This design was run with modified .lib files in place of the original ASAP7 PDK's. Gate delays, capacitances and power were changed (see the excerpt below), so these are not the results of the original ASAP7. The PDK's .lef, .gds and wire RC files are unchanged.

## config.mk

```make
export PLATFORM = asap7
export DESIGN_NAME = cpu_control_fsm_flat
export DESIGN_NICKNAME = d
export VERILOG_FILES = /design/src/rtl/cpu_control_fsm_if.sv /design/src/rtl/cpu_control_fsm.sv /design/src/flat_wrapper.sv
export SDC_FILE = /design/constraint.sdc
export NUM_CORES = 1
export LEC_CHECK = 0
export BC_NLDM_LIB_FILES = /design/modified/asap7sc7p5t_AO_RVT_FF_nldm_211120.lib /design/modified/asap7sc7p5t_INVBUF_RVT_FF_nldm_220122.lib /design/modified/asap7sc7p5t_OA_RVT_FF_nldm_211120.lib /design/modified/asap7sc7p5t_SIMPLE_RVT_FF_nldm_211120.lib /design/modified/asap7sc7p5t_SEQ_RVT_FF_nldm_220123.lib
export BUFFER_PORTS_ARGS = -buffer_cell BUFx2_ASAP7_75t_R
export CORE_MARGIN = 1
export CORE_UTILIZATION = 40
export CORNER = BC
export CTS_CLUSTER_DIAMETER = 15
export DETAILED_ROUTE_END_ITERATION = 8
export SLEW_MARGIN = 15
export SYNTH_ARGS = -nofsm -noshare
export SYNTH_HDL_FRONTEND = slang
export SYNTH_SLANG_ARGS = --single-unit
```

## constraint.sdc

```tcl
# times in ps, capacitances in fF
create_clock -name clk -period 190 [get_ports clk]
set_input_delay 19 -clock clk [delete_from_list [all_inputs] [get_ports clk]]
set_output_delay 19 -clock clk [all_outputs]
set_load 0.5 [all_outputs]
```

## src/rtl/cpu_control_fsm_if.sv

```systemverilog
// Control bundle between the CPU control FSM and the 16-bit datapath.
interface cpu_control_fsm_if;
   logic [15:0] ir_out;
   logic        z;
   logic        n;
   logic        pc_inc;
   logic [1:0]  pc_mux_sel;
   logic        ir_enable;
   logic        alu_sub;
   logic        alu_mux_a_sel;
   logic [2:0]  alu_mux_b_sel;
   logic [2:0]  rf_w_addr;
   logic        rf_write_en;
   logic        rf_only_high;
   logic [1:0]  rf_mux_sel;
   logic        mem_mux_sel;
   logic        z_en;
   logic        n_en;
   logic        o_mem_rd;
   logic        o_mem_wr;
   logic        o_instr_done;

   modport master (
      input  ir_out, z, n,
      output pc_inc, pc_mux_sel, ir_enable, alu_sub, alu_mux_a_sel, alu_mux_b_sel,
             rf_w_addr, rf_write_en, rf_only_high, rf_mux_sel, mem_mux_sel,
             z_en, n_en, o_mem_rd, o_mem_wr, o_instr_done
   );

   modport slave (
      output ir_out, z, n,
      input  pc_inc, pc_mux_sel, ir_enable, alu_sub, alu_mux_a_sel, alu_mux_b_sel,
             rf_w_addr, rf_write_en, rf_only_high, rf_mux_sel, mem_mux_sel,
             z_en, n_en, o_mem_rd, o_mem_wr, o_instr_done
   );
endinterface

```

## src/rtl/cpu_control_fsm.sv

```systemverilog
// Multicycle control unit for the 16-bit CPU: sequences fetch/decode/execute/memory phases.
// Strobes are registered from the next state, so each one is valid for exactly its state.
module cpu_control_fsm #(
   parameter int unsigned MEM_RD_LATENCY = 1
) (
   input  logic              clk,
   input  logic              rst,
   cpu_control_fsm_if.master bus
);

   typedef enum logic [2:0] {
      S_RESET  = 3'd0,
      S_FETCH  = 3'd1,
      S_FWAIT  = 3'd2,
      S_DECODE = 3'd3,
      S_EXEC   = 3'd4,
      S_LWAIT  = 3'd5
   } state_t;

   typedef struct packed {
      logic       pc_inc;
      logic [1:0] pc_mux_sel;
      logic       ir_enable;
      logic       alu_sub;
      logic       alu_mux_a_sel;
      logic [2:0] alu_mux_b_sel;
      logic [2:0] rf_w_addr;
      logic       rf_write_en;
      logic       rf_only_high;
      logic [1:0] rf_mux_sel;
      logic       mem_mux_sel;
      logic       z_en;
      logic       n_en;
      logic       mem_rd;
      logic       mem_wr;
      logic       instr_done;
   } ctrl_t;

   localparam ctrl_t      CTRL_IDLE = ctrl_t'(22'd0);
   localparam logic [2:0] LAST_WAIT = 3'(MEM_RD_LATENCY - 32'd1);

   localparam logic [3:0] OP_MV   = 4'd0;
   localparam logic [3:0] OP_ADD  = 4'd1;
   localparam logic [3:0] OP_SUB  = 4'd2;
   localparam logic [3:0] OP_CMP  = 4'd3;
   localparam logic [3:0] OP_LD   = 4'd4;
   localparam logic [3:0] OP_ST   = 4'd5;
   localparam logic [3:0] OP_MVHI = 4'd6;
   localparam logic [3:0] OP_JR   = 4'd8;
   localparam logic [3:0] OP_JZ   = 4'd9;
   localparam logic [3:0] OP_JN   = 4'd10;
   localparam logic [3:0] OP_CALL = 4'd12;

   state_t     state_r;
   state_t     state_nxt_s;
   logic [2:0] cnt_r;
   logic [2:0] cnt_nxt_s;
   ctrl_t      ctrl_r;
   ctrl_t      ctrl_nxt_s;

   // Strobes that belong to a given state/counter value for the current instruction.
   function automatic ctrl_t ctrl_for(input state_t st, input logic [2:0] cnt,
                                      input logic [15:0] ir, input logic zf, input logic nf);
      ctrl_t      c;
      logic [1:0] jsel;
      logic [2:0] bsel;
      c    = CTRL_IDLE;
      jsel = ir[4] ? 2'd1 : 2'd2;
      bsel = {2'b00, ir[4]};
      case (st)
         S_FETCH: begin
            c.mem_rd      = 1'b1;
            c.mem_mux_sel = 1'b0;
         end
         S_FWAIT: begin
            if (cnt == LAST_WAIT) begin
               c.ir_enable  = 1'b1;
               c.pc_inc     = 1'b1;
               c.pc_mux_sel = 2'd0;
            end else begin
               c = CTRL_IDLE;
            end
         end
         S_EXEC: begin
            c.instr_done = (ir[3:0] != OP_LD);
            case (ir[3:0])
               OP_MV: begin
                  c.alu_mux_a_sel = 1'b1;
                  c.alu_mux_b_sel = bsel;
                  c.rf_write_en   = 1'b1;
                  c.rf_w_addr     = ir[7:5];
               end
               OP_ADD, OP_SUB, OP_CMP: begin
                  c.alu_mux_b_sel = bsel;
                  c.alu_sub       = (ir[3:0] != OP_ADD);
                  c.rf_write_en   = (ir[3:0] != OP_CMP);
                  c.rf_w_addr     = ir[7:5];
                  c.z_en          = 1'b1;
                  c.n_en          = 1'b1;
               end
               OP_LD: begin
                  c.mem_rd      = 1'b1;
                  c.mem_mux_sel = 1'b1;
               end
               OP_ST: begin
                  c.mem_wr      = 1'b1;
                  c.mem_mux_sel = 1'b1;
               end
               OP_MVHI: begin
                  // Only the immediate form exists; the register form decodes as a no-op.
                  if (ir[4]) begin
                     c.alu_mux_a_sel = 1'b1;
                     c.alu_mux_b_sel = 3'd2;
                     c.rf_only_high  = 1'b1;
                     c.rf_write_en   = 1'b1;
                     c.rf_w_addr     = ir[7:5];
                  end else begin
                     c.rf_write_en = 1'b0;
                  end
               end
               OP_JR: begin
                  c.pc_inc     = 1'b1;
                  c.pc_mux_sel = jsel;
               end
               OP_JZ, OP_JN: begin
                  if ((ir[3:0] == OP_JZ) ? zf : nf) begin
                     c.pc_inc     = 1'b1;
                     c.pc_mux_sel = jsel;
                  end else begin
                     c.pc_inc = 1'b0;
                  end
               end
               OP_CALL: begin
                  c.pc_inc      = 1'b1;
                  c.pc_mux_sel  = jsel;
                  c.rf_write_en = 1'b1;
                  c.rf_w_addr   = 3'd7;
                  c.rf_mux_sel  = 2'd2;
               end
               default: c.instr_done = 1'b1;
            endcase
         end
         S_LWAIT: begin
            if (cnt == LAST_WAIT) begin
               c.rf_write_en = 1'b1;
               c.rf_mux_sel  = 2'd1;
               c.rf_w_addr   = ir[7:5];
               c.instr_done  = 1'b1;
            end else begin
               c = CTRL_IDLE;
            end
         end
         default: c = CTRL_IDLE;
      endcase
      return c;
   endfunction

   // Next-state, wait-counter and next-strobe computation.
   always_comb begin
      state_nxt_s = state_r;
      cnt_nxt_s   = cnt_r;
      case (state_r)
         S_RESET:  state_nxt_s = S_FETCH;
         S_FETCH: begin
            state_nxt_s = S_FWAIT;
            cnt_nxt_s   = 3'd0;
         end
         S_FWAIT: begin
            if (cnt_r == LAST_WAIT) begin
               state_nxt_s = S_DECODE;
            end else begin
               cnt_nxt_s = cnt_r + 3'd1;
            end
         end
         S_DECODE: state_nxt_s = S_EXEC;
         S_EXEC: begin
            if (bus.ir_out[3:0] == OP_LD) begin
               state_nxt_s = S_LWAIT;
               cnt_nxt_s   = 3'd0;
            end else begin
               state_nxt_s = S_FETCH;
            end
         end
         S_LWAIT: begin
            if (cnt_r == LAST_WAIT) begin
               state_nxt_s = S_FETCH;
            end else begin
               cnt_nxt_s = cnt_r + 3'd1;
            end
         end
         default: state_nxt_s = S_RESET;
      endcase
      ctrl_nxt_s = ctrl_for(state_nxt_s, cnt_nxt_s, bus.ir_out, bus.z, bus.n);
   end

   // State, counter and strobe registers; reset clears all strobes without waiting for clk.
   always_ff @(posedge clk or negedge rst) begin
      if (!rst) begin
         state_r <= S_RESET;
         cnt_r   <= 3'd0;
         ctrl_r  <= CTRL_IDLE;
      end else begin
         state_r <= state_nxt_s;
         cnt_r   <= cnt_nxt_s;
         ctrl_r  <= ctrl_nxt_s;
      end
   end

   assign bus.pc_inc        = ctrl_r.pc_inc;
   assign bus.pc_mux_sel    = ctrl_r.pc_mux_sel;
   assign bus.ir_enable     = ctrl_r.ir_enable;
   assign bus.alu_sub       = ctrl_r.alu_sub;
   assign bus.alu_mux_a_sel = ctrl_r.alu_mux_a_sel;
   assign bus.alu_mux_b_sel = ctrl_r.alu_mux_b_sel;
   assign bus.rf_w_addr     = ctrl_r.rf_w_addr;
   assign bus.rf_write_en   = ctrl_r.rf_write_en;
   assign bus.rf_only_high  = ctrl_r.rf_only_high;
   assign bus.rf_mux_sel    = ctrl_r.rf_mux_sel;
   assign bus.mem_mux_sel   = ctrl_r.mem_mux_sel;
   assign bus.z_en          = ctrl_r.z_en;
   assign bus.n_en          = ctrl_r.n_en;
   assign bus.o_mem_rd      = ctrl_r.mem_rd;
   assign bus.o_mem_wr      = ctrl_r.mem_wr;
   assign bus.o_instr_done  = ctrl_r.instr_done;

endmodule

```

## src/flat_wrapper.sv

```systemverilog
// flat-port wrapper written by rule: the top's interface ports become plain ports
module cpu_control_fsm_flat 
#(
   parameter int unsigned MEM_RD_LATENCY = 1
)
  (clk, rst, bus_ir_out, bus_z, bus_n, bus_pc_inc, bus_pc_mux_sel, bus_ir_enable, bus_alu_sub, bus_alu_mux_a_sel, bus_alu_mux_b_sel, bus_rf_w_addr, bus_rf_write_en, bus_rf_only_high, bus_rf_mux_sel, bus_mem_mux_sel, bus_z_en, bus_n_en, bus_o_mem_rd, bus_o_mem_wr, bus_o_instr_done);
  cpu_control_fsm_if bus_i ();
  input  logic clk;
  input  logic rst;
  input wire logic [$bits(bus_i.ir_out)-1:0] bus_ir_out;
  input wire logic [$bits(bus_i.z)-1:0] bus_z;
  input wire logic [$bits(bus_i.n)-1:0] bus_n;
  output wire logic [$bits(bus_i.pc_inc)-1:0] bus_pc_inc;
  output wire logic [$bits(bus_i.pc_mux_sel)-1:0] bus_pc_mux_sel;
  output wire logic [$bits(bus_i.ir_enable)-1:0] bus_ir_enable;
  output wire logic [$bits(bus_i.alu_sub)-1:0] bus_alu_sub;
  output wire logic [$bits(bus_i.alu_mux_a_sel)-1:0] bus_alu_mux_a_sel;
  output wire logic [$bits(bus_i.alu_mux_b_sel)-1:0] bus_alu_mux_b_sel;
  output wire logic [$bits(bus_i.rf_w_addr)-1:0] bus_rf_w_addr;
  output wire logic [$bits(bus_i.rf_write_en)-1:0] bus_rf_write_en;
  output wire logic [$bits(bus_i.rf_only_high)-1:0] bus_rf_only_high;
  output wire logic [$bits(bus_i.rf_mux_sel)-1:0] bus_rf_mux_sel;
  output wire logic [$bits(bus_i.mem_mux_sel)-1:0] bus_mem_mux_sel;
  output wire logic [$bits(bus_i.z_en)-1:0] bus_z_en;
  output wire logic [$bits(bus_i.n_en)-1:0] bus_n_en;
  output wire logic [$bits(bus_i.o_mem_rd)-1:0] bus_o_mem_rd;
  output wire logic [$bits(bus_i.o_mem_wr)-1:0] bus_o_mem_wr;
  output wire logic [$bits(bus_i.o_instr_done)-1:0] bus_o_instr_done;
  assign bus_i.ir_out = bus_ir_out;
  assign bus_i.z = bus_z;
  assign bus_i.n = bus_n;
  assign bus_pc_inc = bus_i.pc_inc;
  assign bus_pc_mux_sel = bus_i.pc_mux_sel;
  assign bus_ir_enable = bus_i.ir_enable;
  assign bus_alu_sub = bus_i.alu_sub;
  assign bus_alu_mux_a_sel = bus_i.alu_mux_a_sel;
  assign bus_alu_mux_b_sel = bus_i.alu_mux_b_sel;
  assign bus_rf_w_addr = bus_i.rf_w_addr;
  assign bus_rf_write_en = bus_i.rf_write_en;
  assign bus_rf_only_high = bus_i.rf_only_high;
  assign bus_rf_mux_sel = bus_i.rf_mux_sel;
  assign bus_mem_mux_sel = bus_i.mem_mux_sel;
  assign bus_z_en = bus_i.z_en;
  assign bus_n_en = bus_i.n_en;
  assign bus_o_mem_rd = bus_i.o_mem_rd;
  assign bus_o_mem_wr = bus_i.o_mem_wr;
  assign bus_o_instr_done = bus_i.o_instr_done;
  cpu_control_fsm #(.MEM_RD_LATENCY(MEM_RD_LATENCY)) u_core (.clk(clk), .rst(rst), .bus(bus_i));
endmodule
```

## asap7_excerpts/config.mk

```make
# Excerpt of asap7/config.mk
# The design's config.mk overrides what is set with ?=.
export DONT_USE_CELLS          = *x1p*_ASAP7* *xp*_ASAP7*
export DONT_USE_CELLS          += SDF* ICG*
export PLACE_DENSITY ?= 0.60
export MIN_ROUTING_LAYER       ?= M2
export MIN_CLK_ROUTING_LAYER   ?= M4
export MAX_ROUTING_LAYER       ?= M7
```

## asap7_excerpts/tech.lef

```lef
# Excerpt of asap7/lef/asap7_tech_1x_201209.lef
LAYER M2
  TYPE ROUTING ;
  DIRECTION HORIZONTAL ;
  WIDTH 0.018 ;
  PITCH 0.045 0.036 ;
END M2
LAYER M3
  TYPE ROUTING ;
  DIRECTION VERTICAL ;
  PITCH 0.036 ;
  WIDTH 0.018 ;
END M3
LAYER M4
  TYPE ROUTING ;
  DIRECTION HORIZONTAL ;
  PITCH 0.048 ;
  WIDTH 0.024 ;
END M4
LAYER M5
  TYPE ROUTING ;
  DIRECTION VERTICAL ;
  PITCH 0.048 ;
  WIDTH 0.024 ;
END M5
LAYER M6
  TYPE ROUTING ;
  DIRECTION HORIZONTAL ;
  PITCH 0.064 ;
  WIDTH 0.032 ;
END M6
LAYER M7
  TYPE ROUTING ;
  DIRECTION VERTICAL ;
  PITCH 0.064 ;
  WIDTH 0.032 ;
  TYPE ROUTING ;
  DIRECTION VERTICAL ;
END M7
# Excerpt of asap7/lef/asap7sc7p5t_28_R_1x_220121a.lef
SITE asap7sc7p5t
  CLASS CORE ;
  SIZE 0.054 BY 0.270 ;
END asap7sc7p5t
```

## asap7_excerpts/setRC.tcl

```tcl
# Excerpt of asap7/setRC.tcl
# Resistance in kohm and capacitance in fF, per um of wire. Final timing uses extracted values instead.
set_layer_rc -layer M2 -resistance 4.62311E-02 -capacitance 1.84542E-01
set_layer_rc -layer M3 -resistance 3.63251E-02 -capacitance 1.53955E-01
set_layer_rc -layer M4 -resistance 2.03083E-02 -capacitance 1.89434E-01
set_layer_rc -layer M5 -resistance 1.93005E-02 -capacitance 1.71593E-01
set_layer_rc -layer M6 -resistance 1.18619E-02 -capacitance 1.76146E-01
set_layer_rc -layer M7 -resistance 1.25311E-02 -capacitance 1.47030E-01
set_wire_rc -signal -resistance 3.23151E-02 -capacitance 1.73323E-01
set_wire_rc -clock -resistance 5.13971E-02 -capacitance 1.44549E-01
```

## asap7_excerpts/modified/cells.lib

```liberty
/* modified .lib (not the original values) */
/* Excerpt of the modified library that the flow read. It holds, for a selection of cell families,
   the type with the most total area after synthesis of run 1. Some cells of the worst setup path
   after synthesis of run 1 are included. Delay tables are given for some arcs of that path, cut to
   the rows and columns near its slews and loads. Where several tables fit an arc's edges, the
   slowest sets its delay; tables that set no delay on this path are left out. Further tables are
   examples, with their first few index points only. Units and nominal conditions, the same in each
   file, are given once. Other cells, attributes and tables are omitted. */
/* /design/modified/asap7sc7p5t_AO_RVT_FF_nldm_211120.lib (modified) */
library (asap7sc7p5t_AO_RVT_FF_nldm_211120) {
  delay_model : table_lookup;
  capacitive_load_unit (1,ff);
  leakage_power_unit : "1pW";
  time_unit : "1ps";
  voltage_unit : "1V";
  nom_voltage : 0.77;
  lu_table_template (delay_template_7x7_x1) {
    variable_1 : input_net_transition;
    variable_2 : total_output_net_capacitance;
  }
  power_lut_template (power_template_7x7_x1) {
    variable_1 : input_transition_time;
    variable_2 : total_output_net_capacitance;
  }
  cell (AO21x1_ASAP7_75t_R) {
    area : 0.08748;
    leakage_power () {
      value : 56.5904;
    }
    pin (Y) {
      direction : output;
      function : "(A1 * A2) + (B)";
      internal_power () {
        related_pin : "B";
        when : "(!A1 * !A2)";
        rise_power (power_template_7x7_x1) {
          index_1 ("5, 10, 20");
          index_2 ("0.72, 1.44");
          values ( \
            "0.135774, 0.142161", \
            "0.129254, 0.13451", \
            "0.125437, 0.130202" \
          );
        }
      }
    }
    pin (A1) {
      direction : input;
      capacitance : 0.595208;
    }
    pin (A2) {
      direction : input;
      capacitance : 0.608806;
    }
    pin (B) {
      direction : input;
      capacitance : 0.609084;
    }
  }
  cell (AO21x2_ASAP7_75t_R) {
    area : 0.10206;
    pin (Y) {
      direction : output;
      function : "(A1 * A2) + (B)";
      timing () {
        related_pin : "A2";
        timing_sense : positive_unate;
        timing_type : combinational;
        cell_rise (delay_template_7x7_x1) {
          index_1 ("5, 10");
          index_2 ("1.44, 2.88");
          values ( \
            "14.166, 16.5477", \
            "15.5812, 17.9252" \
          );
        }
      }
    }
    pin (A1) {
      direction : input;
      capacitance : 0.59485;
    }
    pin (A2) {
      direction : input;
      capacitance : 0.610136;
    }
    pin (B) {
      direction : input;
      capacitance : 0.610379;
    }
  }
}
/* /design/modified/asap7sc7p5t_INVBUF_RVT_FF_nldm_220122.lib (modified) */
library (asap7sc7p5t_INVBUF_RVT_FF_nldm_211120) {
  lu_table_template (delay_template_7x7_x1) {
    variable_1 : input_net_transition;
    variable_2 : total_output_net_capacitance;
  }
  power_lut_template (power_template_7x7_x1) {
    variable_1 : input_transition_time;
    variable_2 : total_output_net_capacitance;
  }
  cell (BUFx6f_ASAP7_75t_R) {
    area : 0.1458;
    leakage_power () {
      value : 195.697;
    }
    pin (Y) {
      direction : output;
      function : "A";
      timing () {
        related_pin : "A";
        timing_sense : positive_unate;
        timing_type : combinational;
        cell_rise (delay_template_7x7_x1) {
          index_1 ("5, 10, 20");
          index_2 ("2.88, 5.76, 11.52");
          values ( \
            "10.2852, 11.848, 14.5505", \
            "11.7348, 13.2897, 15.9687", \
            "14.0672, 15.6401, 18.3307" \
          );
        }
      }
    }
    pin (A) {
      direction : input;
      capacitance : 1.17318;
    }
  }
  cell (INVx1_ASAP7_75t_R) {
    area : 0.04374;
    leakage_power () {
      value : 33.5947;
    }
    pin (Y) {
      direction : output;
      function : "!A";
      timing () {
        related_pin : "A";
        timing_sense : negative_unate;
        timing_type : combinational;
        cell_rise (delay_template_7x7_x1) {
          index_1 ("5, 10, 20");
          index_2 ("0.72, 1.44, 2.88");
          values ( \
            "5.35398, 7.38976, 11.3761", \
            "6.87759, 9.12331, 13.0917", \
            "9.03379, 12.0168, 16.7173" \
          );
        }
      }
      internal_power () {
        related_pin : "A";
        rise_power (power_template_7x7_x1) {
          index_1 ("5, 10, 20");
          index_2 ("0.72, 1.44");
          values ( \
            "0.112402, 0.115764", \
            "0.108224, 0.110247", \
            "0.109683, 0.110474" \
          );
        }
      }
    }
    pin (A) {
      direction : input;
      capacitance : 0.594833;
    }
  }
}
/* /design/modified/asap7sc7p5t_OA_RVT_FF_nldm_211120.lib (modified) */
library (asap7sc7p5t_OA_RVT_FF_nldm_211120) {
  lu_table_template (delay_template_7x7_x1) {
    variable_1 : input_net_transition;
    variable_2 : total_output_net_capacitance;
  }
  cell (OA211x2_ASAP7_75t_R) {
    area : 0.11664;
    leakage_power () {
      value : 63.7246;
    }
    pin (Y) {
      direction : output;
      function : "(A1 * B * C) + (A2 * B * C)";
      timing () {
        related_pin : "B";
        timing_sense : positive_unate;
        timing_type : combinational;
        when : "(A1 * A2 * C)";
        cell_fall (delay_template_7x7_x1) {
          index_1 ("5, 10, 20");
          index_2 ("1.44, 2.88");
          values ( \
            "21.4796, 23.8978", \
            "22.8098, 25.2253", \
            "25.437, 27.856" \
          );
        }
      }
    }
    pin (A1) {
      direction : input;
      capacitance : 0.611518;
    }
    pin (A2) {
      direction : input;
      capacitance : 0.644573;
    }
    pin (B) {
      direction : input;
      capacitance : 0.493829;
    }
    pin (C) {
      direction : input;
      capacitance : 0.505405;
    }
  }
}
/* /design/modified/asap7sc7p5t_SIMPLE_RVT_FF_nldm_211120.lib (modified) */
library (asap7sc7p5t_SIMPLE_RVT_FF_nldm_250407) {
  lu_table_template (delay_template_7x7) {
    variable_1 : input_net_transition;
    variable_2 : total_output_net_capacitance;
  }
  cell (AND2x2_ASAP7_75t_R) {
    area : 0.08748;
    cell_leakage_power : 53.9198;
    leakage_power () {
      value : 53.9198;
    }
    pin (Y) {
      direction : output;
      function : "(A * B)";
    }
    pin (A) {
      direction : input;
      capacitance : 0.576838;
    }
    pin (B) {
      direction : input;
      capacitance : 0.588551;
    }
  }
  cell (AND4x1_ASAP7_75t_R) {
    area : 0.10206;
    pin (Y) {
      direction : output;
      function : "(A * B * C * D)";
      timing () {
        related_pin : "A";
        timing_sense : positive_unate;
        timing_type : combinational;
        cell_rise (delay_template_7x7) {
          index_1 ("5, 10, 20");
          index_2 ("0.72, 1.44, 2.88");
          values ( \
            "13.7047, 15.7821, 19.2694", \
            "14.5382, 16.6146, 20.0932", \
            "16.4038, 18.4709, 21.9389" \
          );
        }
      }
    }
    pin (A) {
      direction : input;
      capacitance : 0.670742;
    }
    pin (B) {
      direction : input;
      capacitance : 0.626136;
    }
    pin (C) {
      direction : input;
      capacitance : 0.624353;
    }
    pin (D) {
      direction : input;
      capacitance : 0.642657;
    }
  }
  cell (NAND2x1_ASAP7_75t_R) {
    area : 0.08748;
    cell_leakage_power : 69.3717;
    leakage_power () {
      value : 69.3717;
    }
    pin (Y) {
      direction : output;
      function : "(!A) + (!B)";
      timing () {
        related_pin : "A";
        timing_sense : negative_unate;
        timing_type : combinational;
        cell_rise (delay_template_7x7) {
          index_1 ("5, 10");
          index_2 ("0.72, 1.44");
          values ( \
            "6.35905, 8.0009", \
            "7.70306, 9.35472" \
          );
        }
      }
    }
    pin (A) {
      direction : input;
      capacitance : 0.906343;
    }
    pin (B) {
      direction : input;
      capacitance : 0.907662;
    }
  }
  cell (NOR2x1_ASAP7_75t_R) {
    area : 0.08748;
    cell_leakage_power : 52.2951;
    leakage_power () {
      value : 52.2951;
    }
    pin (Y) {
      direction : output;
      function : "(!A * !B)";
      timing () {
        related_pin : "A";
        timing_sense : negative_unate;
        timing_type : combinational;
        cell_rise (delay_template_7x7) {
          index_1 ("5, 10, 20");
          index_2 ("0.72, 1.44, 2.88");
          values ( \
            "7.2763, 9.30214, 13.2644", \
            "8.58328, 10.6738, 14.6559", \
            "10.2671, 12.7595, 17.1843" \
          );
        }
      }
    }
    pin (A) {
      direction : input;
      capacitance : 1.04586;
    }
    pin (B) {
      direction : input;
      capacitance : 1.06002;
    }
  }
  cell (OR2x2_ASAP7_75t_R) {
    area : 0.08748;
    pin (Y) {
      direction : output;
      function : "(A) + (B)";
      timing () {
        related_pin : "A";
        timing_sense : positive_unate;
        timing_type : combinational;
        cell_fall (delay_template_7x7) {
          index_1 ("5, 10");
          index_2 ("1.44, 2.88");
          values ( \
            "15.623, 17.9327", \
            "16.7377, 19.0455" \
          );
        }
      }
    }
    pin (A) {
      direction : input;
      capacitance : 0.453554;
    }
    pin (B) {
      direction : input;
      capacitance : 0.451913;
    }
  }
  cell (OR3x1_ASAP7_75t_R) {
    area : 0.08748;
    cell_leakage_power : 85.1838;
    leakage_power () {
      value : 85.1838;
    }
    pin (Y) {
      direction : output;
      function : "(A) + (B) + (C)";
    }
    pin (A) {
      direction : input;
      capacitance : 0.516419;
    }
    pin (B) {
      direction : input;
      capacitance : 0.484418;
    }
    pin (C) {
      direction : input;
      capacitance : 0.510552;
    }
  }
  cell (TIEHIx1_ASAP7_75t_R) {
    area : 0.04374;
    cell_leakage_power : 0.639986;
    leakage_power () {
      value : 0.639986;
    }
    pin (H) {
      direction : output;
      function : "1";
    }
  }
  cell (XOR2x2_ASAP7_75t_R) {
    area : 0.16038;
    cell_leakage_power : 115.136;
    leakage_power () {
      value : 115.136;
    }
    pin (Y) {
      direction : output;
      function : "(A * !B) + (!A * B)";
      timing () {
        related_pin : "A";
        timing_sense : non_unate;
        timing_type : combinational;
        cell_rise (delay_template_7x7) {
          index_1 ("5, 10");
          index_2 ("1.44, 2.88");
          values ( \
            "21.1238, 23.4879", \
            "22.4656, 24.8335" \
          );
        }
      }
    }
    pin (A) {
      direction : input;
      capacitance : 0.926118;
    }
    pin (B) {
      direction : input;
      capacitance : 1.00602;
    }
  }
}
/* /design/modified/asap7sc7p5t_SEQ_RVT_FF_nldm_220123.lib (modified) */
library (asap7sc7p5t_SEQ_RVT_FF_nldm_220123) {
  lu_table_template (delay_template_7x7) {
    variable_1 : input_net_transition;
    variable_2 : total_output_net_capacitance;
  }
  power_lut_template (passive_power_template_7x1) {
    variable_1 : input_transition_time;
  }
  cell (DFFASRHQNx1_ASAP7_75t_R) {
    area : 0.37908;
    leakage_power () {
      value : 101.056;
    }
    pin (QN) {
      direction : output;
      function : "IQN";
      timing () {
        related_pin : "CLK";
        timing_sense : non_unate;
        timing_type : rising_edge;
        cell_fall (delay_template_7x7) {
          index_1 ("5, 10, 20");
          index_2 ("0.72, 1.44, 2.88");
          values ( \
            "28.1222, 31.1393, 36.0026", \
            "29.302, 32.323, 37.1868", \
            "31.4597, 34.4759, 39.3463" \
          );
        }
      }
    }
    pin (CLK) {
      direction : input;
      capacitance : 0.4629;
      internal_power () {
        when : "(!D * !RESETN * !SETN * !QN)";
        rise_power (passive_power_template_7x1) {
          index_1 ("5, 10, 20");
          values ( \
            "0.40809, 0.402185, 0.396466" \
          );
        }
      }
    }
    pin (D) {
      direction : input;
      capacitance : 0.573555;
    }
    pin (RESETN) {
      direction : input;
      capacitance : 0.738676;
    }
    pin (SETN) {
      direction : input;
      capacitance : 1.0713;
    }
    ff (IQN,IQNN) {
      clear : "!SETN";
      clocked_on : "CLK";
      next_state : "!D";
      preset : "!RESETN";
    }
  }
}
```

(results with the modified .lib)
Word level (Yosys, flattened, before mapping)
Index checks and enable logic that the tools add are counted.

Word-level logic and storage cells: 88. Bits in read-only memories: 0. Bits of input ports: 20. Bits in latches: 0. Memory bits (writable): 0. Memories: 0. Register bits after elaboration: 28.

Add/sub/neg operators: 1. $lt $le $gt $ge: 0. Mux-type cells: 36. Equality and inequality tests: 22. Divide/modulo/power cells: 0. Shift-type cells: 0. Multiply operators: 0. Reductions and logical operators: 11. Bitwise gates (word level): 0.

Operators by type and width (number): $pmux W12 S2 (1); $pmux W3 S2 (3); $pmux W3 S6 (1); $eq A4 B4 Y1 const B (4); $pmux W4 S4 (1); $mux W3 (5); $mux W1 (13); $eq A3 B3 Y1 const B (4); $eq A4 B3 Y1 const B (3); $reduce_or A11 Y1 (1); $mux W2 (5); $eq A3 B2 Y1 const B (3); $logic_not A3 Y1 (3); $pmux W3 S3 (1); $eq A4 B2 Y1 const B (2); $mux W4 (2); $reduce_or A2 Y1 (4); $mux W7 (1); $eq A3 B1 Y1 const B (2); $eq A4 B1 Y1 const B (1); $logic_not A4 Y1 (1); $ne A4 B1 Y1 const B (1); $ne A4 B2 Y1 const B (1); $ne A4 B3 Y1 const B (1); other kinds (5) (6).

Longest topological paths before layout
Gate-level depths: netlist of run 1.

Depth after elaboration: 6. Mapped depth: 8. Depth with buffers taken out: 6.

Worst setup path after synthesis of run 1
Ideal clock, no wire load.

Kind: register to register. Start: reg u_core.cnt_r[0]. End: reg u_core.ctrl_r, in the netlist u_core.bus.rf_w_addr[0]. Data arrival time: 153.7 ps. Path slack: 25.1 ps. Path buffers: 2. Clock period less this slack: 164.9 ps. Data required time: 178.8 ps. Cell stages (with the launch flop): 9. Library setup time: 11.2 ps. Cells stage by stage: DFFASRHQNx1 > BUFx6f > OR2x2 > OR3x1 > OA211x2 > OAI22x1 > AND4x1 > BUFx6f > AO21x2.

RTL lines: from (decl) (RTL line cpu_control_fsm.sv:56) `logic [2:0] cnt_r;`; from (signal assigned) (RTL line cpu_control_fsm.sv:204) `cnt_r <= cnt_nxt_s;`; to (signal assigned) (RTL line cpu_control_fsm.sv:205) `ctrl_r <= ctrl_nxt_s;`; to (decl) (RTL line cpu_control_fsm.sv:58) `ctrl_t ctrl_r;`.

The excerpt's cells in the synthesized netlist of run 1
Cells by type: DFFASRHQNx1 (number 25, area of all instances 9.477 um2); INVx1 (number 32, area of all instances 1.400 um2); AO21x1 (number 13, area of all instances 1.137 um2); AND2x2 (number 9, area of all instances 0.787 um2); BUFx6f (number 5, area of all instances 0.729 um2); OR3x1 (number 7, area of all instances 0.612 um2); AND4x1 (number 5, area of all instances 0.510 um2); AO21x2 (number 4, area of all instances 0.408 um2); OA211x2 (number 3, area of all instances 0.350 um2); OR2x2 (number 4, area of all instances 0.350 um2); NAND2x1 (number 3, area of all instances 0.262 um2); NOR2x1 (number 2, area of all instances 0.175 um2); XOR2x2 (number 1, area of all instances 0.160 um2); TIEHIx1 (number 1, area of all instances 0.044 um2); types not in the excerpt (18) (number 34, area of all instances 3.572 um2); all cells (number 148, area of all instances 19.975 um2).

Worst setup path after synthesis of run 1, arc by arc
Ideal clock, no wire load.

Kind: register to register. Launch clock arrival: 0.0 ps.

Arcs: DFFASRHQNx1 (arc CLK to QN, transitions rise to fall, slew at the input 0.0 ps, fanout 1, load capacitance 1.17 fF, cell delay 28.8 ps, arrival at the output 28.8 ps); BUFx6f (arc A to Y, transitions fall to fall, slew at the input 13.3 ps, fanout 9, load capacitance 5.11 fF, cell delay 14.4 ps, arrival at the output 43.2 ps); OR2x2 (arc A to Y, transitions fall to fall, slew at the input 7.2 ps, fanout 3, load capacitance 2.31 fF, cell delay 17.5 ps, arrival at the output 60.7 ps); OR3x1 (arc C to Y, transitions fall to fall, slew at the input 9.7 ps, fanout 1, load capacitance 0.49 fF, cell delay 18.6 ps, arrival at the output 79.3 ps); OA211x2 (arc B to Y, transitions fall to fall, slew at the input 7.3 ps, fanout 1, load capacitance 1.35 fF, cell delay 21.9 ps, arrival at the output 101.2 ps); OAI22x1 (arc A1 to Y, transitions fall to rise, slew at the input 9.3 ps, fanout 3, load capacitance 1.93 fF, cell delay 9.8 ps, arrival at the output 111.0 ps); AND4x1 (arc A to Y, transitions rise to rise, slew at the input 17.8 ps, fanout 1, load capacitance 1.17 fF, cell delay 17.3 ps, arrival at the output 128.3 ps); BUFx6f (arc A to Y, transitions rise to rise, slew at the input 9.5 ps, fanout 6, load capacitance 3.89 fF, cell delay 12.1 ps, arrival at the output 140.4 ps); AO21x2 (arc A2 to Y, transitions rise to rise, slew at the input 6.7 ps, fanout 1, load capacitance 0.57 fF, cell delay 13.2 ps, arrival at the output 153.7 ps).

Data arrival time: 153.7 ps. Data required time: 178.8 ps. Path slack: 25.1 ps.

(results with the modified .lib)
==> results of run 1 <==
-- final timing paths --
check / from / endpoint / slack, ps
max in group asynchronous: rst / u_core.bus.o_instr_done / 168
min in group asynchronous: rst / u_core.cnt_r[1] / 5
setup reg to reg: u_core.state_r[1] / u_core.bus.rf_write_en / 10
setup / recovery: u_core.state_r[1] / u_core.bus.rf_write_en / 10
hold / removal: bus_ir_out[1] / u_core.bus.alu_sub / 1
hold reg to reg: u_core.cnt_r[2] / u_core.cnt_r[2] / 51
-- flip-flops by register name (all words and copies together), names as in the netlist --
name / count
u_core.bus.alu_mux_a_sel: 1
u_core.bus.alu_mux_b_sel: 2
u_core.bus.alu_sub: 1
u_core.bus.ir_enable: 1
u_core.bus.mem_mux_sel: 1
u_core.bus.n_en: 1
u_core.bus.o_instr_done: 1
u_core.bus.o_mem_rd: 1
u_core.bus.o_mem_wr: 1
u_core.bus.pc_inc: 1
u_core.bus.pc_mux_sel: 2
u_core.bus.rf_mux_sel: 2
u_core.bus.rf_w_addr: 3
u_core.bus.rf_write_en: 1
u_core.cnt_r: 3
u_core.state_r: 3
-- cell usage after synthesis, drive strengths merged (3+ instances only) --
cell type and number:
NAND2 3, BUF 12, OR3 7, AND3 6, INV 35, OR2 5, DFFASRHQN 25, AND2 9
AO21 17, AND4 5, OR4 4, OA211 3
-- per-layer routing --
layer / vias up / part of all wire [%] / routed length, um / global-route usage [%]
M1: 563 / - / - / -
M2: 746 / 35 / 128 / 11.50
M3: 57 / 52 / 187 / 12.25
M4: 21 / 8.3 / 30 / 2.223
M5: 0 / 4.4 / 16 / 1.840
M6: 0 / 0 / 0 / 0
M7: - / 0 / 0 / 0
-- critical path: cells and delay by family (launching register included) --
family,cells,cell delay (ps)
AOI/OAI and AO/OA,2,33
DFF,1,54
and+or+nand+nor,3,62
buffers and inverters,1,18
-- area by class of cell --
type / instances / area [um^2] / area share [%]
Multi-Input combinational cell: 74 / 7.480 / 29.88
Tap cell: 50 / 1.458 / 5.824
Sequential cell: 25 / 9.477 / 37.86
Clock buffer: 4 / 0.6561 / 2.621
Timing Repair Buffer: 43 / 3.193 / 12.75
Inverter: 35 / 1.633 / 6.523
Tie cell: 26 / 1.137 / 4.543
-- power by group through the flow --
| stage | Sequential, mW | Combinational [mW] | Clock, mW |
|---|---|---|---|
| 6_report | 0.289 | 0.354 | 0.167 |
| 5_1_grt | 0.292 | 0.371 | 0.175 |
| 4_1_cts | 0.289 | 0.354 | 0.169 |
| 3_5_place_dp | 0.295 | 0.350 | 0 |
| 3_3_place_gp | 0.294 | 0.346 | 0 |
| 2_1_floorplan | 0.269 | 0.323 | 0 |
-- logic make-up after synthesis --
kind of cell    Yosys count  share of synthesized area [%]
buf+inv                  47                          14.67
simple gates             42                          19.64
compound gates           31                          17.01
flops                    25                          47.45
other cells               2                         0.4380
xor+xnor                  1                         0.8029
-- cell usage in the layout (no fill, tap or decap), drive strengths merged --
cell type and n:
AO22 2, AOI221 1, XOR2 1, AND2 9, OAI21 1, OA22 1, OA21 1, DFFASRHQN 25
TIELO 1, INV 35, OR4 4, AND3 6, AOI21 2, NAND2 3, AO21 17, OA211 3
NOR2 2, OR5 1, OR3 7, OR2 5, AND4 5, AO221 1, OAI22 2, BUF 47
TIEHI 25
-- per-stage QoR --
step	hold slack [ps]	instance area, um^2	std cells	power (mW)
6_report	1.085	25.03	257	0.8093
5_1_grt	0.3607	25.03	257	0.8376
4_1_cts	0.2774	24.96	256	0.8123
3_5_place_dp	34.43	23.87	246	0.6452
3_3_place_gp	34.52	23.87	246	0.6394
2_1_floorplan	5.984	21.02	172	0.5924
==> impl_metrics.sql, run 1 <==
INSERT INTO impl_metrics (metric_group, metric, value, unit) VALUES
('floorplanning', 'floorplan.rows', '25', ''),
('pwr', 'switching_share', '33.42', '%'),
('floorplanning', 'die_h', '9.066', 'um'),
('sta', 'tightest_slew', '70.21', 'ps'),
('pwr', 'p_clk_share', '20.6', '%'),
('sta', 'worst_setup_skew_after_layout', '3.913', 'ps'),
('setup_path', 'cp_slowest_stage_delay', '54', 'ps'),
('pwr', 'p_comb_share', '43.7', '%'),
('layout', 'drive_gt1_share', '35.75', '%'),
('yosys', 'dominantRegCellSynth', 'DFFASRHQNx1_ASAP7_75t_R', ''),
('sta', 'max_clock_freq', '5.565', 'GHz'),
('floorplanning', 'boundaryPins', '42', ''),
('routing', 'first_pass_iters', '3', ''),
('floorplanning', 'initial_utilization', '42.15', '%'),
('yosys', 'syn-mean-instance-area', '0.1350', 'um^2'),
('layout', 'layout.filler_cells', '263', ''),
('layout', 'final_net_count', '228', ''),
('yosys', 'syn_inst', '148', ''),
('yosys', 'yosys_warnings', '1', ''),
('yosys', 'netlist_area', '19.98', 'um^2'),
('pwr', 'netSwitchingPower', '270.5', 'uW'),
('clock_network', 'cts.repair_timing.setup_buffer_count', '0', ''),
('yosys', 'postSynth.asyncResetShare', '100.0', '%'),
('clock_network', 'clk_pin_slew_worst_paths', '30', 'ps'),
('min_path', 'hold_class', 'in2reg', ''),
('yosys', 'synth.top_cells.by_area', 'DFFASRHQNx1_ASAP7_75t_R 47%, INVx1_ASAP7_75t_R 7.0%, AO21x1_ASAP7_75t_R 5.7%', ''),
('sta', 'totalNegativeSetupSlack', '0', 'ps'),
('clock_network', 'clock_tree.buffer_depth', '2', ''),
('setup_path', 'crit_type', 'reg2reg', ''),
('yosys', 'ys_seq_area_share', '47.45', '%'),
('layout', 'post-route-util', '52.83', '%'),
('sta', 'period_share', '94.58', '%'),
('routing', 'route.final.wire_length', '362', 'um'),
('clock_network', 'clkSinkCount', '25', ''),
('routing', 'remaining_drc_errors', '0', ''),
('sta', 'final-hold-violation-count', '0', ''),
('yosys', 'synth_top_cell_area_share', '47.45', '%'),
('global_route', 'grt_first_pass_wirelength', '593', 'um'),
('routing', 'antenna_left', '0', ''),
('clock_network', 'tritoncts', 'done', ''),
('layout', 'number_of_inserted_diodes', '0', ''),
('pwr', 'power.sequential.fraction', '35.7', '%'),
('floorplanning', 'core_area', '47.39', 'um^2'),
('global_route', 'grt-ovfl-total', '0', ''),
('pwr', 'p_int', '538.8', 'uW'),
('pwr', 'cellPowerDensity', '32330', 'mW/mm^2'),
('clock_network', 'ctsResizeCount', '0', ''),
('setup_path', 'ff2ff_path_depth', '6', ''),
('sta', 'unrepaired_setup_endpoints_after_global_routing', 'no', ''),
('clock_network', 'clockRootBuffer', 'BUFx2_ASAP7_75t_R', ''),
('min_path', 'worst_hold_path.num_cells', '2', ''),
('setup_path', 'worstPathMaxFanout', '10', ''),
('routing', 'detailed_route_vias_per_instance', '5.397', ''),
('routing', 'routed_wire_per_std_cell', '1.409', 'um'),
('sta', 'setup_violations', '0', ''),
('layout', 'area_growth', '25.33', '%'),
('setup_path', 'setup.worst_path.start_class', 'flop', ''),
('floorplanning', 'die_outline_area', '82.19', 'um^2'),
('clock_network', 'ctsHtreeMaxLevel', '1', ''),
('yosys', 'ys_seq_elements', '25', ''),
('sta', 'timing.final.ws_setup', '10.30', 'ps'),
('routing', 'dr_total_vias', '1387', ''),
('placed_design', 'gpl.final_weighted_congestion', '0.4981', ''),
('sta', 'slew_violations', '0', ''),
('global_route', 'global_route.usage.total', '5.735', '%'),
('setup_path', 'cp_cell_sequence', 'INVx4 > OR3x1 > AO21x1 > AO22x1 > AND4x1 > OR2x6', ''),
('setup_path', 'cp_data_required_time', '214', 'ps'),
('status', 'status', 'finished, final reports clean', ''),
('clock_network', 'clk-insertion-delay-late', '34', 'ps'),
('placed_design', 'post-dp-hpwl', '278.8', 'um'),
('setup_path', 'crit_path_end_kind', 'flop', '');
Note: power is estimated with default switching activity, not from simulation.
==> run 2: changes to the inputs <==
Settings changed: HOLD_SLACK_MARGIN from default to 10.0, MAX_ROUTING_LAYER from default to M5.
(results with the modified .lib)
==> impl_metrics.sql, run 2 (same netlist as run 1, synthesis figures left out) <==
INSERT INTO impl_metrics (metric_group, metric, value, unit) VALUES
('routing', 'm4_length', '38', 'um'),
('global_route', 'via_count_of_the_first_global_routing_pass', '1364', ''),
('clock_network', 'clock_tree.buffer_depth', '2', ''),
('placed_design', 'buffer_ports.inserted', '32', ''),
('setup_path', 'setup.worst_path.start_class', 'flop', ''),
('pwr', 'switching_share', '33.31', '%'),
('setup_path', 'cp_data_required_time', '214', 'ps'),
('clock_network', 'clk_pin_slew_worst_paths', '30', 'ps'),
('setup_path', 'cp_slowest_stage_delay', '54', 'ps'),
('sta', 'tightest_slew', '70.45', 'ps'),
('placed_design', 'post-dp-hpwl', '270.7', 'um'),
('min_path', 'worst_hold_path.num_cells', '3', ''),
('routing', 'remaining_drc_errors', '0', ''),
('routing', 'routed_wire_per_std_cell', '1.372', 'um'),
('setup_path', 'ff2ff_path_depth', '6', ''),
('clock_network', 'clkSinkCount', '25', ''),
('floorplanning', 'die_h', '9.066', 'um'),
('routing', 'first_pass_iters', '4', ''),
('sta', 'max_clock_freq', '5.562', 'GHz'),
('global_route', 'global_route.usage.total', '7.477', '%'),
('pwr', 'p_comb_share', '44.1', '%'),
('routing', 'dr_total_vias', '1494', ''),
('pwr', 'cellPowerDensity', '31470', 'mW/mm^2'),
('setup_path', 'cp_cell_sequence', 'INVx4 > OR3x1 > AO21x1 > AO22x1 > AND4x1 > OR2x6', ''),
('sta', 'slew_violations', '0', ''),
('sta', 'unrepaired_setup_endpoints_after_global_routing', 'no', ''),
('pwr', 'power_leakage', '9.262', 'nW'),
('setup_path', 'worstPathMaxFanout', '10', ''),
('routing', 'route.layer.m2.wl', '125', 'um'),
('layout', 'number_of_inserted_diodes', '0', ''),
('layout', 'final_net_count', '240', ''),
('routing', 'dr.max_layer_used', 'M5', ''),
('floorplanning', 'die_outline_area', '82.19', 'um^2'),
('pwr', 'power.sequential.fraction', '35.3', '%'),
('pwr', 'p_clk_share', '20.6', '%'),
('setup_path', 'cpMaxStageDelayCell', 'DFFASRHQNx1_ASAP7_75t_R', ''),
('global_route', 'grt-ovfl-total', '0', ''),
('pwr', 'peakVddDrop', '7758', 'uV'),
('layout', 'mostFrequentLayoutCell', 'BUFx2_ASAP7_75t_R', ''),
('setup_path', 'cp_data_arrival_time', '204', 'ps'),
('setup_path', 'crit_type', 'reg2reg', ''),
('floorplanning', 'initial_utilization', '42.15', '%'),
('status', 'status', 'finished, final reports clean', ''),
('sta', 'totalNegativeSetupSlack', '0', 'ps'),
('layout', 'drive_gt1_share', '39.27', '%'),
('routing', 'routed-wl-m3', '185', 'um'),
('global_route', 'grt_start_max_net_pins', '26', ''),
('min_path', 'hold_class', 'in2reg', ''),
('routing', 'dr.first_iter.drc_count', '39', ''),
('layout', 'layout_common_cells', '54 x BUFx2_ASAP7_75t_R, 32 x INVx1_ASAP7_75t_R, 25 x DFFASRHQNx1_ASAP7_75t_R, 25 x TIEHIx1_ASAP7_75t_R, 13 x AO21x1_ASAP7_75t_R', ''),
('routing', 'route.final.wire_length', '369', 'um'),
('floorplanning', 'floorplan.rows', '25', ''),
('routing', 'antenna_left', '0', ''),
('placed_design', 'gpl.final_weighted_congestion', '0.5305', ''),
('clock_network', 'tritoncts', 'done', ''),
('sta', 'final-hold-violation-count', '0', ''),
('floorplanning', 'die_x', '9.066', 'um'),
('sta', 'period_share', '94.63', '%'),
('sta', 'worst_setup_skew_after_layout', '3.406', 'ps'),
('clock_network', 'clk-insertion-delay-late', '34', 'ps'),
('sta', 'worst_hold_slack', '11.60', 'ps'),
('clock_network', 'clockRootBuffer', 'BUFx2_ASAP7_75t_R', ''),
('sta', 'finalCriticalPeriod', '179.8', 'ps'),
('pwr', 'p_int', '543.7', 'uW'),
('clock_network', 'cts_made_buffers', '3', ''),
('layout', 'area_growth', '29.71', '%'),
('pwr', 'netSwitchingPower', '271.6', 'uW'),
('run', 'number_of_violations_of_the_max_capacitance_limit', '0', ''),
('floorplanning', 'core_area', '47.39', 'um^2'),
('clock_network', 'ctsHtreeMaxLevel', '1', ''),
('setup_path', 'crit_path_end_kind', 'flop', ''),
('sta', 'setup_violations', '0', ''),
('floorplanning', 'boundaryPins', '42', ''),
('sta', 'max_slew_margin', '77.99', '%'),
('global_route', 'grt_first_pass_wirelength', '594', 'um'),
('routing', 'detailed_route_vias_per_instance', '5.554', '');
==> run 2: final timing paths <==
path                                   start                 endpoint  slack (ps)
max                        u_core.state_r[1]   u_core.bus.rf_write_en          10
min                            bus_ir_out[1]       u_core.bus.alu_sub          12
max reg2reg                u_core.state_r[1]   u_core.bus.rf_write_en          10
min reg2reg                  u_core.cnt_r[2]          u_core.cnt_r[2]          50
max in group asynchronous                rst  u_core.bus.o_instr_done         157
min in group asynchronous                rst          u_core.cnt_r[1]          17
==> run 2: power groups by stage <==
stage / clock network (mW) / logic, mW / registers (mW)
after CTS: 0.170 / 0.358 / 0.288
after detailed placement: 0 / 0.350 / 0.294
after global placement: 0 / 0.346 / 0.294
after floorplan: 0 / 0.323 / 0.269
after global routing: 0.175 / 0.377 / 0.291
final: 0.168 / 0.359 / 0.288
==> run 2: what timing repair did <==
| item | CTS | global route |
|---|---|---|
| hold buffers | 16 | 3 |
| setup buffers | 0 | 0 |
| gates resized for setup | 0 | 0 |
| endpoints found under the hold margin | 38 | 3 |
==> run 2: per-stage QoR <==
step | power [mW] | std cells | utilization [%] | setup slack [ps] | instance area, um^2
5_1_grt | 0.8434 | 269 | 54.68 | 5.737 | 25.91
6_report | 0.8153 | 269 | 54.68 | 10.20 | 25.91
3_3_place_gp | 0.6394 | 246 | 50.37 | 13.23 | 23.87
4_1_cts | 0.8159 | 266 | 54.22 | 11.74 | 25.69
2_1_floorplan | 0.5924 | 172 | - | 25.11 | 21.02
3_5_place_dp | 0.6437 | 246 | 50.37 | 11.95 | 23.87
==> run 2: critical path, delay by kind of cell, from the launching register on <==
kind	cells	cell delay, ps
compound gates	2	32
buf+inv	1	18
flops	1	54
simple gates	3	62
==> run 2: routing by layer <==
layer / up-vias / GRT usage (%)
M6: 0 / -
M1: 587 / -
M5: 0 / 2.056
M4: 23 / 2.327
M2: 811 / 11.37
M3: 73 / 12.17
M7: - / -
==> run 2: final cells by class <==
| cell class | count | area (um^2) |
|---|---|---|
| well taps | 50 | 1.458 |
| tie cells | 26 | 1.137 |
| multi-input cells | 74 | 7.480 |
| inverters | 35 | 1.633 |
| clock buffers | 4 | 0.6561 |
| fillers | 256 | 21.48 |
| repair buffers | 55 | 4.068 |
| flip-flops and latches | 25 | 9.477 |
==> run 3: changes to the inputs <==
==> constraint.sdc (replaced) <==
# times in ps, capacitances in fF
create_clock -name clk -period 190 [get_ports clk]
set_input_delay 0 -clock clk [delete_from_list [all_inputs] [get_ports clk]]
set_output_delay 0 -clock clk [all_outputs]
set_load 0.5 [all_outputs]
(results with the modified .lib)
==> impl_metrics.sql, run 3 (same netlist as run 1, synthesis figures left out) <==
INSERT INTO impl_metrics (metric_group, metric, value, unit) VALUES
('min_path', 'hold_class', 'in2reg', ''),
('global_route', 'grt-ovfl-total', '0', ''),
('placed_design', 'post-dp-hpwl', '264.7', 'um'),
('sta', 'finalCriticalPeriod', '180.3', 'ps'),
('pwr', 'netSwitchingPower', '280.1', 'uW'),
('clock_network', 'cts_made_buffers', '3', ''),
('floorplanning', 'die_outline_area', '82.19', 'um^2'),
('setup_path', 'cp_data_required_time', '215', 'ps'),
('floorplanning', 'core_area', '47.39', 'um^2'),
('clock_network', 'ctsResizeCount', '0', ''),
('clock_network', 'clock_tree.buffer_depth', '2', ''),
('clock_network', 'clockRootBuffer', 'BUFx2_ASAP7_75t_R', ''),
('status', 'status', 'finished, final reports clean', ''),
('setup_path', 'cp_data_arrival_time', '205', 'ps'),
('routing', 'route.final.wire_length', '377', 'um'),
('global_route', 'global_route.usage.total', '7.713', '%'),
('setup_path', 'ff2ff_path_depth', '7', ''),
('run', 'number_of_violations_of_the_max_capacitance_limit', '0', ''),
('pwr', 'peakVddDrop', '8653', 'uV'),
('sta', 'period_share', '94.88', '%'),
('setup_path', 'setup.reg_to_reg.worst_slack', '10', 'ps'),
('setup_path', 'crit_type', 'reg2reg', ''),
('placed_design', 'gpl.final_weighted_congestion', '0.5349', ''),
('setup_path', 'crit_path_end_kind', 'flop', ''),
('setup_path', 'worstPathMaxFanout', '6', ''),
('pwr', 'switching_share', '32.98', '%'),
('layout', 'layout_common_cells', '72 x BUFx2_ASAP7_75t_R, 32 x INVx1_ASAP7_75t_R, 25 x DFFASRHQNx1_ASAP7_75t_R, 25 x TIEHIx1_ASAP7_75t_R, 13 x AO21x1_ASAP7_75t_R', ''),
('clock_network', 'clk-insertion-delay-late', '34', 'ps'),
('layout', 'area_growth', '37.15', '%'),
('sta', 'max_slew_margin', '78.41', '%'),
('layout', 'final_net_count', '260', ''),
('sta', 'unrepaired_setup_endpoints_after_global_routing', 'no', ''),
('routing', 'antenna_left', '0', ''),
('pwr', 'total_power', '849.3', 'uW'),
('floorplanning', 'die_x', '9.066', 'um'),
('pwr', 'cellPowerDensity', '31000', 'mW/mm^2'),
('layout', 'number_of_inserted_diodes', '0', ''),
('setup_path', 'worstSetupEndpoint', 'u_core.bus.rf_w_addr[0]', ''),
('clock_network', 'clkSinkCount', '25', ''),
('layout', 'drive_gt1_share', '44.35', '%'),
('routing', 'dr_total_vias', '1545', ''),
('floorplanning', 'initial_utilization', '42.15', '%'),
('floorplanning', 'die_h', '9.066', 'um'),
('pwr', 'p_int', '569.2', 'uW'),
('sta', 'setup_violations', '0', ''),
('floorplanning', 'floorplan.rows', '25', ''),
('layout', 'mostFrequentLayoutCell', 'BUFx2_ASAP7_75t_R', ''),
('pwr', 'p_clk_share', '20.0', '%'),
('routing', 'first_pass_iters', '2', ''),
('sta', 'slew_violations', '0', ''),
('clock_network', 'ctsHtreeMaxLevel', '1', ''),
('global_route', 'grt_first_pass_wirelength', '622', 'um'),
('sta', 'worst_setup_skew_after_layout', '3.176', 'ps'),
('routing', 'detailed_route_vias_per_instance', '5.346', ''),
('sta', 'max_clock_freq', '5.547', 'GHz'),
('sta', 'tightest_slew', '69.09', 'ps'),
('pwr', 'power.sequential.fraction', '33.5', '%'),
('global_route', 'via_count_of_the_first_global_routing_pass', '1453', ''),
('pwr', 'p_comb_share', '46.5', '%'),
('setup_path', 'crit_path_start', 'u_core.cnt_r[0]', ''),
('setup_path', 'regToRegEndpoint', 'u_core.bus.rf_w_addr[0]', ''),
('placed_design', 'buffer_ports.inserted', '32', ''),
('global_route', 'grt_start_max_net_pins', '26', ''),
('sta', 'totalNegativeSetupSlack', '0', 'ps'),
('routing', 'routed_wire_per_std_cell', '1.304', 'um'),
('routing', 'dr.first_iter.drc_count', '40', ''),
('setup_path', 'crit-reg2reg-launch', 'u_core.cnt_r[0]', ''),
('setup_path', 'setup.worst_path.start_class', 'flop', ''),
('routing', 'remaining_drc_errors', '0', ''),
('clock_network', 'tritoncts', 'done', ''),
('floorplanning', 'boundaryPins', '42', ''),
('pwr', 'power_leakage', '10.19', 'nW'),
('sta', 'final-hold-violation-count', '0', ''),
('clock_network', 'clk_pin_slew_worst_paths', '31', 'ps');
==> run 3: changes by cell type in the layout (fill, tap and decap cells not counted), sizes merged <==
cell / previous run / this run
BUF: 59 / 79
==> run 3: power groups by stage <==
| stage | sequential [mW] | combinational (mW) | clock (mW) |
|---|---|---|---|
| after floorplan | 0.269 | 0.323 | 0 |
| after global placement | 0.293 | 0.345 | 0 |
| after detailed placement | 0.294 | 0.349 | 0 |
| after CTS | 0.288 | 0.371 | 0.171 |
| after global routing | 0.288 | 0.414 | 0.175 |
| final | 0.285 | 0.395 | 0.169 |
==> run 3: critical path: stages (launching register included) <==
cell and delay (ps):
DFFASRHQNx1_ASAP7_75t_R 42, OR2x2_ASAP7_75t_R 21, OR3x1_ASAP7_75t_R 19, OA211x2_ASAP7_75t_R 22, OAI22x1_ASAP7_75t_R 11, AND4x1_ASAP7_75t_R 26, AO21x2_ASAP7_75t_R 18, BUFx2_ASAP7_75t_R 11
==> run 3: cell type report <==
| cell class | instances | area [um^2] |
|---|---|---|
| Clock buffer | 4 | 0.6561 |
| Fill cell | 279 | 19.99 |
| Inverter | 35 | 1.633 |
| Multi-Input combinational cell | 74 | 7.480 |
| Sequential cell | 25 | 9.477 |
| Tap cell | 50 | 1.458 |
| Tie cell | 26 | 1.137 |
| Timing Repair Buffer | 75 | 5.555 |
==> run 3: per-stage QoR <==
step           util, %  worst slack (ps)  instance area, um^2  instances  hold WS [ps]
6_report         57.82             9.734                27.40        289         12.26
5_1_grt          57.82             3.590                27.40        289         11.65
4_1_cts          57.26             3.358                27.13        286         11.70
3_5_place_dp     50.18             17.55                23.78        245         15.90
3_3_place_gp     50.18             18.93                23.78        245         15.36
2_1_floorplan        -             25.11                21.02        172        -13.02
==> run 3: what timing repair did <==
| action | 4_1_cts | 5_1_grt |
|---|---|---|
| setup buffers | 0 | 3 |
| endpoints found under the hold margin | 41 | 0 |
| endpoints found under the setup margin | 0 | 3 |
| hold buffers | 37 | 0 |
==> run 3: worst min-delay path by stage <==
stage | from | endpoint | slack [ps] | cells past startpoint
finish | bus_ir_out[7] | u_core.bus.rf_w_addr[2] | 12 | 5
global route | bus_ir_out[7] | u_core.bus.rf_w_addr[2] | 12 | 5
CTS | bus_ir_out[5] | u_core.bus.rf_w_addr[0] | 12 | 5
detailed placement | bus_ir_out[4] | u_core.bus.pc_mux_sel[0] | 16 | 2
global placement | rst | u_core.state_r[0] | 15 | 1
floorplan | rst | u_core.bus.alu_mux_a_sel | -13 | 0
==> run 3: routing by layer <==
layer,global-route usage [%],vias to the layer above,routed length [um]
M1,-,627,-
M6,-,0,0
M4,2.068,16,40
M5,1.353,0,12
M7,-,-,0
M2,11.64,816,127
M3,13.45,86,196
